--- src/rtl/cpu_test_sequencer.sv ---
`default_nettype none
// ============================================================================
// Module   : cpu_test_sequencer
// Brief    : Test harness controller for the CPU cores. It streams instruction
//            and data memory images in and holds the CPU in reset while forcing
//            the start PC. It then runs the CPU under a cycle budget and
//            reports pass, fail or timeout from a signature store.
// Revision : 1.0 - initial release
// ============================================================================
module cpu_test_sequencer #(
    parameter int DATA_W  = 32,
    parameter int IMEM_AW = 6,
    parameter int DMEM_AW = 6,
    parameter int CNT_W   = 16,
    parameter int TIMEOUT = 600,
    parameter int RST_CYC = 2,
    localparam int LD_AW  = (IMEM_AW > DMEM_AW) ? IMEM_AW : DMEM_AW
) (
    input  logic              clk,
    input  logic              rst,
    input  logic              start,
    input  logic [DATA_W-1:0] start_pc,
    input  logic [DATA_W-1:0] sig_addr,
    input  logic [DATA_W-1:0] sig_expect,
    input  logic              ld_valid,
    output logic              ld_ready,
    input  logic              ld_sel,
    input  logic [LD_AW-1:0]  ld_addr,
    input  logic [DATA_W-1:0] ld_data,
    input  logic              ld_last,
    output logic              imem_we,
    output logic              dmem_we,
    output logic [LD_AW-1:0]  mem_waddr,
    output logic [DATA_W-1:0] mem_wdata,
    output logic              cpu_rst,
    output logic              pc_load,
    output logic [DATA_W-1:0] pc_value,
    input  logic              mon_we,
    input  logic [DATA_W-1:0] mon_addr,
    input  logic [DATA_W-1:0] mon_data,
    output logic              busy,
    output logic              done,
    output logic              pass,
    output logic              timeout,
    output logic [CNT_W-1:0]  cycles
);

    localparam int               HC_W      = (RST_CYC > 1) ? $clog2(RST_CYC) : 1;
    localparam logic [HC_W-1:0]  HOLD_LAST = HC_W'(RST_CYC - 1);
    localparam logic [CNT_W-1:0] CNT_MAX   = '1;
    localparam logic [CNT_W-1:0] CNT_LIMIT = CNT_W'(TIMEOUT);
    // Address masks make out-of-range load addresses wrap within each memory.
    localparam logic [LD_AW-1:0] IMEM_MASK = LD_AW'((1 << IMEM_AW) - 1);
    localparam logic [LD_AW-1:0] DMEM_MASK = LD_AW'((1 << DMEM_AW) - 1);

    typedef enum logic [2:0] {
        S_IDLE = 3'd0,
        S_LOAD = 3'd1,
        S_HOLD = 3'd2,
        S_RUN  = 3'd3,
        S_DONE = 3'd4
    } state_t;

    state_t            state_q, state_d;
    logic [HC_W-1:0]   hold_cnt_q, hold_cnt_d;
    logic [CNT_W-1:0]  cycles_q, cycles_d;
    logic              pass_q, pass_d;
    logic              timeout_q, timeout_d;
    logic              pc_load_d;

    logic              imem_we_q, dmem_we_q, pc_load_q;
    logic              cpu_rst_q, busy_q, done_q;
    logic [LD_AW-1:0]  mem_waddr_q;
    logic [DATA_W-1:0] mem_wdata_q, pc_value_q;

    logic              w_xfer;
    logic              w_sig_hit;
    logic              w_hold_last;
    logic [CNT_W-1:0]  w_cycles_inc;

    assign w_xfer       = ld_valid && (state_q == S_LOAD);
    assign w_sig_hit    = mon_we && (mon_addr == sig_addr);
    assign w_hold_last  = (hold_cnt_q == HOLD_LAST);
    assign w_cycles_inc = (cycles_q == CNT_MAX) ? cycles_q : cycles_q + CNT_W'(1);

    // Next-state and result bookkeeping; hold_cnt defaults to zero so each HOLD entry starts fresh.
    always_comb begin
        state_d    = state_q;
        hold_cnt_d = '0;
        cycles_d   = cycles_q;
        pass_d     = pass_q;
        timeout_d  = timeout_q;
        case (state_q)
            S_IDLE, S_DONE: begin
                if (start) begin
                    state_d   = S_LOAD;
                    cycles_d  = '0;
                    pass_d    = 1'b0;
                    timeout_d = 1'b0;
                end
            end
            S_LOAD: begin
                if (w_xfer && ld_last) begin
                    state_d = S_HOLD;
                end
            end
            S_HOLD: begin
                if (w_hold_last) begin
                    state_d = S_RUN;
                end else begin
                    hold_cnt_d = hold_cnt_q + HC_W'(1);
                end
            end
            S_RUN: begin
                cycles_d = w_cycles_inc;
                // A signature store takes priority over a coincident timeout.
                if (w_sig_hit) begin
                    state_d   = S_DONE;
                    pass_d    = (mon_data == sig_expect);
                    timeout_d = 1'b0;
                end else if (w_cycles_inc >= CNT_LIMIT) begin
                    state_d   = S_DONE;
                    pass_d    = 1'b0;
                    timeout_d = 1'b1;
                end
            end
            default: state_d = S_IDLE;
        endcase
        pc_load_d = (state_d == S_HOLD) && (hold_cnt_d == HOLD_LAST);
    end

    // State, counters and result flags.
    always_ff @(posedge clk) begin
        if (rst) begin
            state_q    <= S_IDLE;
            hold_cnt_q <= '0;
            cycles_q   <= '0;
            pass_q     <= 1'b0;
            timeout_q  <= 1'b0;
        end else begin
            state_q    <= state_d;
            hold_cnt_q <= hold_cnt_d;
            cycles_q   <= cycles_d;
            pass_q     <= pass_d;
            timeout_q  <= timeout_d;
        end
    end

    // Registered outputs, decoded from the next state so they line up with the state they describe.
    always_ff @(posedge clk) begin
        if (rst) begin
            imem_we_q   <= 1'b0;
            dmem_we_q   <= 1'b0;
            mem_waddr_q <= '0;
            mem_wdata_q <= '0;
            cpu_rst_q   <= 1'b1;
            pc_load_q   <= 1'b0;
            pc_value_q  <= '0;
            busy_q      <= 1'b0;
            done_q      <= 1'b0;
        end else begin
            imem_we_q <= w_xfer && !ld_sel;
            dmem_we_q <= w_xfer && ld_sel;
            if (w_xfer) begin
                mem_waddr_q <= ld_addr & (ld_sel ? DMEM_MASK : IMEM_MASK);
                mem_wdata_q <= ld_data;
            end
            cpu_rst_q <= (state_d != S_RUN);
            pc_load_q <= pc_load_d;
            if (pc_load_d) begin
                pc_value_q <= start_pc;
            end
            busy_q <= (state_d == S_LOAD) || (state_d == S_HOLD) || (state_d == S_RUN);
            done_q <= (state_d == S_DONE);
        end
    end

    assign ld_ready  = (state_q == S_LOAD);
    assign imem_we   = imem_we_q;
    assign dmem_we   = dmem_we_q;
    assign mem_waddr = mem_waddr_q;
    assign mem_wdata = mem_wdata_q;
    assign cpu_rst   = cpu_rst_q;
    assign pc_load   = pc_load_q;
    assign pc_value  = pc_value_q;
    assign busy      = busy_q;
    assign done      = done_q;
    assign pass      = pass_q;
    assign timeout   = timeout_q;
    assign cycles    = cycles_q;

endmodule
`default_nettype wire

--- config.mk ---
export PLATFORM = asap7
export DESIGN_NAME = cpu_test_sequencer
export DESIGN_NICKNAME = d
export VERILOG_FILES = /design/src/rtl/cpu_test_sequencer.sv
export SDC_FILE = /design/constraint.sdc
export NUM_CORES = 1
export LEC_CHECK = 0
export ABC_AREA = 1
export BUFFER_PORTS_ARGS = -buffer_cell BUFx2_ASAP7_75t_R
export CAP_MARGIN = 20
export CORE_MARGIN = 0.75
export CORE_UTILIZATION = 45
export CORNER = WC
export CTS_CLUSTER_DIAMETER = 30
export DETAILED_ROUTE_END_ITERATION = 8
export PLACE_DENSITY = 0.78
export SYNTH_ARGS = -nofsm -noshare
export SYNTH_HDL_FRONTEND = slang
export SYNTH_SLANG_ARGS = --single-unit
--- constraint.sdc ---
# times in ps, capacitances in fF
create_clock -name clk -period 490 [get_ports clk]
set_input_delay 49 -clock clk [delete_from_list [all_inputs] [get_ports clk]]
set_output_delay 49 -clock clk [all_outputs]
set_load 2 [all_outputs]
# Yosys cells after proc, flatten, opt, wreduce, memory -nomap -nowiden
# Cells that the tools add are included.
op_classes:
  n_addsub: 2
  magnitude_cmp: 1
  n_eq_ne: 14
  muxes: 18
  n_reduce_logical: 14
ops:
  columns: ["operator", "n"]
  rows:
  - ["32-bit equality test", 2]
  - ["16-bit two-way mux", 2]
  - ["16-bit case mux with 2 select lines", 1]
  - ["16-bit by 1-bit adder with 16-bit output, second input constant", 1]
  - ["16-bit equality test, second input constant", 1]
  - ["16-bit by 10-bit greater-or-equal comparator with 1-bit output, second input constant", 1]
  - ["3-bit two-way mux", 5]
  - ["3-bit by 2-bit equality test with 1-bit output, second input constant", 4]
  - ["3-bit case mux with 4 select lines", 1]
  - ["1-bit two-way mux", 7]
  - ["3-bit by 1-bit equality test with 1-bit output, second input constant", 2]
  - ["3-bit equality test, second input constant", 2]
  - ["1-bit logical AND", 6]
  - ["1-bit case mux with 2 select lines", 2]
  - ["3-bit logical NOT", 1]
  - ["3-bit by 2-bit != test with 1-bit output, second input constant", 1]
  - ["3-bit != test, second input constant", 1]
  - ["3-bit AND reduction", 1]
  - ["1-bit logical OR", 2]
  - ["2-bit != test, second input constant", 1]
  - ["2-bit AND reduction", 1]
  - ["2-bit nonzero test", 1]
  - ["2-bit OR reduction", 1]
  - ["1-bit adder, second input constant", 1]
  - ["1-bit logical NOT", 1]
totals:
  reg_bits: 98
  input_bits: 205
  out_inout_bits: 95
  wordCells: 63

# Logic depth before layout (Yosys ltp)
# Gate-level depths: netlist of run 1.
depth:
  ltp_word: 9
  mapped_depth: 12

# Worst setup path before layout of run 1
# No wires, ideal clock.
synth_path:
  path_type: "reg2reg"
  from: "register cycles_q[0] (netlist: cycles[0])"
  to: "register busy_q (netlist: busy)"
  t_arrival_ps: 440.7
  path_slack_ps: 19.4
  path_stages_with_launch: 12
  path_cell_list: "DFFHQNx1 NOR2x2 NAND2x2 NOR2x2 NAND2x2 NOR2x1 AO21x1 NOR2x2 NAND3x2 NOR3x2 NOR2x2 AOI21x1"
synth_between:
  elab_chain_cells: 9
  word_cells_on_any_way: 12
  cone_classes: "add/sub (1); order compare (1); eq/ne (4); mux (4); reduce/logical (2)"
synth_rtl:
  columns: ["item", "line", "text"]
  rows:
  - ["start: declaration", "66", "logic [CNT_W-1:0] cycles_q, cycles_d;"]
  - ["start signal: assignment", "143", "cycles_q <= cycles_d;"]
  - ["16-bit by 1-bit adder with 16-bit output or 16-bit equality test (tied branches)", "84", "assign w_cycles_inc = (cycles_q == CNT_MAX) ? cycles_q : cycles_q + CNT_W'(1);"]
  - ["16-bit two-way mux (*)", "84", null]
  - ["16-bit by 10-bit greater-or-equal comparator with 1-bit output (*)", "121", "end else if (w_cycles_inc >= CNT_LIMIT) begin"]
  - ["3-bit two-way mux (*)", "121", null]
  - ["3-bit two-way mux (*)", "117", "if (w_sig_hit) begin"]
  - ["3-bit case mux with 4 select lines (*)", "93", "case (state_q)"]
  - ["3-bit by 1-bit equality test with 1-bit output or 3-bit by 2-bit equality test with 1-bit output (tied branches)", "173", "busy_q <= (state_d == S_LOAD) || (state_d == S_HOLD) || (state_d == S_RUN);"]
  - ["1-bit logical OR", "173", null]
  - ["1-bit logical OR (*)", "173", null]
  - ["end signal: assignment", "173", null]
  - ["end: declaration", "72", "logic cpu_rst_q, busy_q, done_q;"]
# Mark *: on every way between the ends. The rest lies on a longest branch, timed or not.
# A chain may end at the register's enable or synchronous reset.

# Final worst setup path of run 1
layout_path:
  from: "register cycles_q[7] (netlist: cycles[7])"
  to: "register busy_q (netlist: busy)"
# The elaborated chain is that of the path after synthesis.

==> summary.txt, run 1 <==
Status - finished, final reports clean
Share of the yosys chip area belonging to registers - 31.9%
CTS tree - built
Leak - 1560 nW
Clock root cell - BUFx4
Synth top area share - 31.9%
Initial Utilization - 45.8%
RSZ-0062 raised after global routing - false
Antenna Cells - 0
R2R Path Start - cycles[7]
Buf/Inv on CP - 0
Slew at the pin closest to its max-slew limit - 152 ps
Most frequent cell after synthesis - INVx1
Pins Over Slew Limit - 0
Worst VDD drop - 1.79 mV
Worst-path clk slew - 44 ps
Worst-path fanout max - 5
Ratio of cells with drive above 1 in the final layout - 56.7%
First-pass GRT wire length - 3.28 mm
F_max - 2110 MHz
Residual antenna-violating net count after detailed routing - 0
Die Width - 15.5 um
Clk sink count - 96
R2r setup slk - 17 ps
HPWL Detailed - 1.65 mm
GR Layer Usage M4 - 5.15%
Total GRT Usage - 10.3%
CTS Buf Count - 9
Largest net degree at the start of global routing - 42
Critical path's slowest cell - DFFHQNx1
Area Growth Syn to Fin - 33.8%
Via-to-Cell Ratio - 6.09
M3 Track Usage GR - 19.4%
DR WL/cell - 1.72 um
WP data arrival - 543 ps
Die H - 15.5 um
Netlist cell types - 39
Most used cell, CP - NOR2x2
Setup crit end - busy
Critical path depth - 11
Clock buffer depth - 2
Top post-synthesis cells by count - 152 x INVx1, 96 x DFFHQNx1, 92 x NAND2x1, 87 x OA21x2, 59 x BUFx2
CP Class - reg2reg
Global routing's busiest layer - M2
Clk Latency, worst-skew pair - 96 ps
Fill cells - 1,011
Relative slew slack - 52.4%
Vias in the first global route - 7,255
Die Area - 239 um^2
Fin crit share - 96.5%
Final hold vios - 0
Post-Syn Area - 87.8 um^2
Core area - 192 um^2
Crit path from - cycles[7]
Pwr Density - 3950 nW/um^2
First DRT Iteration DRCs - 139
CP Launch Type - register
H-Tree Depth - 3
Via count - 7,324
Delay-heaviest family, CP - simple AND/OR/NAND/NOR gates
Min-Delay Path Class - in2reg
R2r endpoint - busy
DR pass1 iterations - 3
Cells on worst reg2reg path - 11
Setup TNS - 0 ps
I/O pin cnt - 300
Synth Instances - 758
Final wirelength - 2.07 mm
Warnings, synthesis - 1
Critical path's largest stage delay - 106 ps
Synth Flop Type - DFFHQNx1
CP endpoint kind - register
Post-synth net total - 963
Max-cap violation count - 0
PortBufs - 299
Overall power - 0.464 mW
Layout net count - 1,301
Final setup viols - 0
FF+latch count, synth - 96
Post-layout min period - 473 ps
GPL Wtd Cong - 0.578
M2 Use GR - 22.6%
Skew final - 7.97 ps
Grt total ovfl - 0
Synth area leaders - DFFHQNx1 32%, OA21x2 10%, NAND2x1 9.2%
Synth area leader - DFFHQNx1
CP Cell Sequence - NOR2x1, NAND2x1, NOR2x2, NAND2x2, NOR2x1, AO21x1, NOR2x2, NAND3x2, NOR3x2, NOR2x2, AOI21x1
Residual DRC - 0
Syn avg cell area - 0.116 um^2
Critical Path RT - 560 ps
Std cell rows - 51
Asr flop ratio synth - 0%
## per-stage QoR
step,utilization [%],area [um^2],hold WS [ps],std cells,worst slack (ps)
floorplan,-,87.8,52.9,758,19.4
CTS,61.0,117,0.265,1197,3.09
finish,61.2,117,9.11,1203,17.0
global placement,56.9,109,82.0,1110,20.3
detailed placement,56.9,109,82.9,1110,15.2
global route,61.2,117,3.27,1203,0.0179
## tightest hold or removal path, cell delays in order
cell	delay [ps]
BUFx2	23
BUFx2	26
OA21x2	34
## flip-flops by register name, summed over array words and instances (netlist names)
register,cells
mem_wdata,32
pc_value,32
cycles,16
mem_waddr,6
state_q,3
busy,1
cpu_rst,1
dmem_we,1
hold_cnt_q,1
imem_we,1
pass,1
timeout,1
## worst min path at each step
stage / startpoint / end / slack (ps) / cells past startpoint
6_report: ld_data[25] / mem_wdata[25] / 9 / 3
5_1_grt: ld_data[13] / mem_wdata[13] / 3 / 3
4_1_cts: ld_sel / dmem_we / 0.3 / 3
3_5_place_dp: ld_sel / dmem_we / 83 / 2
3_3_place_gp: ld_sel / dmem_we / 82 / 2
2_1_floorplan: ld_sel / dmem_we / 53 / 1
## placed cells by master (no fill, tap or decap), drive strengths merged, types with 16 or more instances in the layout
cell type and count:
AND2 18, AND3 18, AO21 16, BUF 402
DFFHQN 96, INV 158, NAND2 94, NOR2 41
OA21 87, OA211 37, XNOR2 26
## power by group
group	switching (mW)	internal (mW)	leakage, nW	total [mW]
Clock	0.0628	0.0765	48.7	0.139
Combinational	0.0540	0.0679	1260	0.123
Sequential	0.00420	0.197	250	0.202
Total	0.121	0.342	1560	0.464
## per-layer routing
layer / up-vias / wire length, um
M1: 3058 / -
M2: 3634 / 777
M3: 505 / 911
M4: 125 / 281
M5: 2 / 98
M6: 0 / 0
M7: - / 0
## cells by family (layout without fill, tap and decap cells)
group,count (synthesis),after routing,share of synthesized area (%)
DFF,96,96,31.9
xor gates and xnor gates,41,41,7.51
and+or+nand+nor,215,215,23.7
AOI/OAI and AO/OA,188,188,23.7
buffers and inverters,218,561,13.2
## what timing repair did
action / CTS / global route
setup endpoints to repair: 0 / 6
endpoints found under the hold margin: 72 / 1
hold buffers: 71 / 1
setup buffers: 0 / 5
resized for setup: 0 / 0
## cell type report
class | count | area [um^2] | share of cell area [%]
inverters | 157 | 7.07 | 6.02
clock buffers | 14 | 2.32 | 1.97
repair buffers | 388 | 28.5 | 24.2
well taps | 102 | 2.97 | 2.53
clock inverters | 2 | 0.423 | 0.360
multi-input cells | 444 | 48.2 | 41.0
flip-flops and latches | 96 | 28.0 | 23.8
No activity file was read; power rests on OpenSTA's default activity.
==> inputs of run 2 (changes only) <==
--- a/config.mk
+++ b/config.mk
@@ -14,6 +14,7 @@
 export CTS_CLUSTER_DIAMETER = 30
 export DETAILED_ROUTE_END_ITERATION = 8
 export PLACE_DENSITY = 0.78
+export RECOVER_POWER = 50
 export SYNTH_ARGS = -nofsm -noshare
 export SYNTH_HDL_FRONTEND = slang
 export SYNTH_SLANG_ARGS = --single-unit
==> run 2 against run 1 <==
  * Global-route usage is the same
  * First-iteration DRC count is the same
  * Die area is the same
  * Wire length is the same
  * Setup slack is the same
  * Sequential power is essentially flat
  * Via count is the same
  * Sequential cell count is the same
  * Utilization is essentially flat
  * Final cell count is the same
  * Critical path type unchanged
==> summary.txt, run 2 (synthesized netlist as in run 1, its figures left out) <==
Status - finished, final reports clean
CP Launch Type - register
Largest net degree at the start of global routing - 42
Die Width - 15.5 um
Residual antenna-violating net count after detailed routing - 0
Worst VDD drop - 1.79 mV
Most frequent cells in the layout - 382 x BUFx2, 152 x INVx1, 96 x DFFHQNx1
Critical Path RT - 560 ps
Clock root cell - BUFx4
Final setup viols - 0
Final wirelength - 2.07 mm
CTS Buf Count - 9
Slack of the critical path - 17.0 ps
Die Area - 239 um^2
Most common cell after layout, fill and taps aside - BUFx2
RSZ-0062 raised after global routing - false
Hold slack - 9.11 ps
Slew at the pin closest to its max-slew limit - 152 ps
I/O pin cnt - 300
GPL Wtd Cong - 0.578
Leak - 1560 nW
Grt total ovfl - 0
Vias in the first global route - 7,255
Skew final - 7.97 ps
Residual DRC - 0
Fin crit share - 96.5%
CTS tree - built
H-Tree Depth - 3
Worst-path fanout max - 5
Area Growth Syn to Fin - 33.8%
Setup TNS - 0 ps
Combinational group share of total power - 26.5%
Via-to-Cell Ratio - 6.09
First-pass GRT wire length - 3.28 mm
Pins Over Slew Limit - 0
Min-Delay Path Class - in2reg
Worst-path clk slew - 44 ps
Std cell rows - 51
DR WL/cell - 1.72 um
Psw - 0.121 mW
HPWL Detailed - 1.65 mm
Layout net count - 1,301
DR pass1 iterations - 3
Initial Utilization - 45.8%
Clk sink count - 96
PortBufs - 299
Reg power frac - 43.4%
Ratio of cells with drive above 1 in the final layout - 56.5%
F_max - 2110 MHz
Cell Int Power - 0.342 mW
Clock power frac - 30.0%
WP data arrival - 543 ps
Post-layout min period - 473 ps
Final hold vios - 0
Total GRT Usage - 10.3%
CP endpoint kind - register
Pwr Density - 3950 nW/um^2
Core area - 192 um^2
Pre-CTS WS - 15.2 ps
Clk Latency, worst-skew pair - 96 ps
Clock buffer depth - 2
Via count - 7,324
Die H - 15.5 um
Net Sw Frac - 26.1%
First DRT Iteration DRCs - 139
Max-cap violation count - 0
Fin util - 61.2%
Relative slew slack - 52.4%
CP Class - reg2reg
Antenna Cells - 0
-- run 2: changes by cell type in the layout (fill, tap and decap cells not counted) --
cell	delta
INVx1	+2
INVx2	-2
-- run 2: area by class of cell --
cell class,count,area (um^2)
fillers,1011,74.4
multi-input cells,444,48.2
repair buffers,388,28.5
flip-flops and latches,96,28.0
inverters,157,7.04
well taps,102,2.97
clock buffers,14,2.32
clock inverters,2,0.423
-- run 2: final timing paths --
check,start,end,slack (ps),cells past startpoint
setup / recovery,cycles[7],busy,17,11
hold / removal,ld_data[25],mem_wdata[25],9,3
setup reg to reg,cycles[7],busy,17,11
hold reg to reg,timeout,timeout,94,3
-- run 2: power groups by stage --
stage               sequential (mW)  combinational [mW]  clock, mW
floorplan                     0.209              0.0770          0
global placement              0.210               0.114          0
detailed placement            0.210               0.115          0
CTS                           0.202               0.123      0.141
global route                  0.202               0.129      0.145
finish                        0.202               0.123      0.139
-- run 2: metal layers --
metal,global-route usage (%),vias up,wire length [um]
M7,0,-,0
M2,22.6,3634,777
M6,0,0,0
M1,-,3058,-
M5,3.58,2,98
M3,19.4,505,911
M4,5.15,125,281
-- run 2: through the flow --
step | area (um^2) | total power, mW | instances
floorplan | 87.8 | 0.286 | 758
global placement | 109 | 0.324 | 1110
detailed placement | 109 | 0.325 | 1110
CTS | 117 | 0.465 | 1197
global route | 117 | 0.477 | 1203
finish | 117 | 0.464 | 1203
-- run 2: worst max-delay path, stage by stage (launching register included) --
cell and delay, ps:
DFFHQNx1 106, NOR2x1 32, NAND2x1 30, NOR2x2 32
NAND2x2 33, NOR2x1 27, AO21x1 46, NOR2x2 25
NAND3x2 23, NOR3x2 43, NOR2x2 29, AOI21x1 20
-- run 2: timing repair --
action	in CTS	in global routing
setup endpoints to repair	0	6
hold endpoints to repair	72	1
gates resized for setup	0	0
setup buffers	0	5
hold buffers	71	1
==> inputs of run 3 (changes only) <==
--- a/config.mk
+++ b/config.mk
@@ -8,8 +8,10 @@
 export ABC_AREA = 1
 export BUFFER_PORTS_ARGS = -buffer_cell BUFx2_ASAP7_75t_R
 export CAP_MARGIN = 20
+export CELL_PAD_IN_SITES_DETAIL_PLACEMENT = 1
+export CELL_PAD_IN_SITES_GLOBAL_PLACEMENT = 2
 export CORE_MARGIN = 0.75
-export CORE_UTILIZATION = 45
+export CORE_UTILIZATION = 26
 export CORNER = WC
 export CTS_CLUSTER_DIAMETER = 30
 export DETAILED_ROUTE_END_ITERATION = 8
==> run 3 against run 2 <==
  * Sequential share of layout area is 0.35 points lower
  * Maximum frequency is 0.44% higher
  * Sequential power hardly changed
  * Hold slack worse by 1.6 ps
  * Sequential cell count stayed put
  * Largest power group unchanged
==> summary.txt, run 3 (synthesized netlist as in run 1, its figures left out) <==
Leak - 1550 nW
Via-to-Cell Ratio - 6.00
RSZ-0062 raised after global routing - false
Clk sink count - 96
Die H - 19.9 um
Hold slack - 7.55 ps
CP Cell Sequence - NOR2x2, NAND2x2, NOR2x2, AND3x4, INVx6, OAI21x1, OAI21x1, AOI21x1, NOR3x2, NOR2x2, AOI21x1
WP data arrival - 551 ps
Hold EP - mem_wdata[1]
Clock buffer depth - 2
R2r endpoint - busy
First-pass GRT wire length - 3.75 mm
F_max - 2120 MHz
Initial Utilization - 26.4%
R2R Path Start - cycles[1]
Pins Over Slew Limit - 0
Critical path's slowest cell - DFFHQNx1
CTS Buf Count - 9
Clock root cell - BUFx4
M2 wire length - 1.00 mm
Max-cap violation count - 0
Min-delay src - ld_data[1]
CP Class - reg2reg
WL M3 - 1.09 mm
Pwr Density - 3630 nW/um^2
Clk Latency, worst-skew pair - 99 ps
I/O pin cnt - 300
Post-layout instance area - 119 um^2
Final setup viols - 0
Relative slew slack - 3.57%
Die Area - 395 um^2
Fill cells - 2,131
Placed Area - 110 um^2
Std cell rows - 67
Most common cell after layout, fill and taps aside - BUFx2
Area Growth Syn to Fin - 35.8%
HPWL Detailed - 1.97 mm
Core area - 332 um^2
Final hold vios - 0
Worst VDD drop - 1.07 mV
Min-Delay Path Class - in2reg
Most frequent cells in the layout - 410 x BUFx2, 152 x INVx1, 96 x DFFHQNx1
Status - finished, final reports clean
Skew final - 7.47 ps
H-Tree Depth - 3
Die Width - 19.9 um
Residual antenna-violating net count after detailed routing - 0
Slew at the pin closest to its max-slew limit - 309 ps
Via count - 7,564
Ratio of cells with drive above 1 in the final layout - 57.5%
M4 WL - 378 um
CP endpoint kind - register
Largest net degree at the start of global routing - 66
Residual DRC - 0
PortBufs - 299
Total GRT Usage - 7.47%
Cells on worst reg2reg path - 11
Grt total ovfl - 0
Worst-path clk slew - 46 ps
Critical path's largest stage delay - 103 ps
Antenna Cells - 0
CP Launch Type - register
Post-layout min period - 471 ps
Vias in the first global route - 7,492
R2r setup slk - 19 ps
Layout net count - 1,326
Critical Path RT - 571 ps
Worst-path fanout max - 10
Fin crit share - 96.1%
Post-CTS Resized - 0
Final wirelength - 2.55 mm
First DRT Iteration DRCs - 106
DR pass1 iterations - 3
DR WL/cell - 2.02 um
GPL Wtd Cong - 0.549
Most used cell, CP - NOR2x2
Worst hold stages - 3
Setup TNS - 0 ps
CTS tree - built
[run 3: cell types whose count changed in the layout (fill, tap and decap cells not counted), sizes merged]
cell | previous run | this run
BUF | 402 | 423
INV | 158 | 162
[run 3: repair_timing]
action	4_1_cts	5_1_grt
hold buffers	72	27
hold endpoints to repair	72	27
setup endpoints to repair	0	7
setup buffers	0	5
[run 3: worst max-delay path by stage]
stage	depth (start not counted)	to	from
CTS	11	busy	cycles[1]
floorplan	11	busy	cycles[0]
global placement	11	timeout	cycles[1]
finish	11	busy	cycles[1]
global route	11	pass	cycles[4]
detailed placement	11	busy	cycles[1]
[run 3: power by group]
part / total [mW] / internal [mW] / switching (mW)
logic: 0.128 / 0.0703 / 0.0561
clock network: 0.103 / 0.0378 / 0.0655
registers: 0.202 / 0.197 / 0.00438
[run 3: layout make-up]
type | count | area (um^2) | share of cell area, %
clock buffer | 10 | 1.12 | 0.942
clock inverter | 6 | 0.714 | 0.599
inverter | 157 | 7.04 | 5.91
multi-input combinational | 444 | 48.2 | 40.4
sequential | 96 | 28.0 | 23.5
tap | 134 | 3.91 | 3.28
timing repair buffer | 413 | 30.2 | 25.3
[run 3: per-stage QoR]
stage	util (%)	cells	worst slack, ps	total power [mW]
global route	35.9	1260	1.02	0.448
CTS	35.2	1228	2.43	0.433
global placement	33.1	1140	16.3	0.326
finish	35.9	1260	19.1	0.433
floorplan	-	758	19.4	0.286
detailed placement	33.1	1140	6.52	0.326
[run 3: layer usage]
layer	up-vias	part of all wire, %	track usage [%]
M7	-	0	0
M6	0	0	0
M5	0	3.1	1.91
M4	107	15	4.53
M3	475	43	13.5
M2	3875	39	16.8
M1	3107	-	-
[run 3: worst max-delay path: cells and delay by family, from the launching register on]
family | cells | cell delay [ps]
AND/OR/NAND/NOR | 6 | 227
flip-flops | 1 | 103
AO/OA/AOI/OAI | 4 | 93
buffers and inverters | 1 | 24
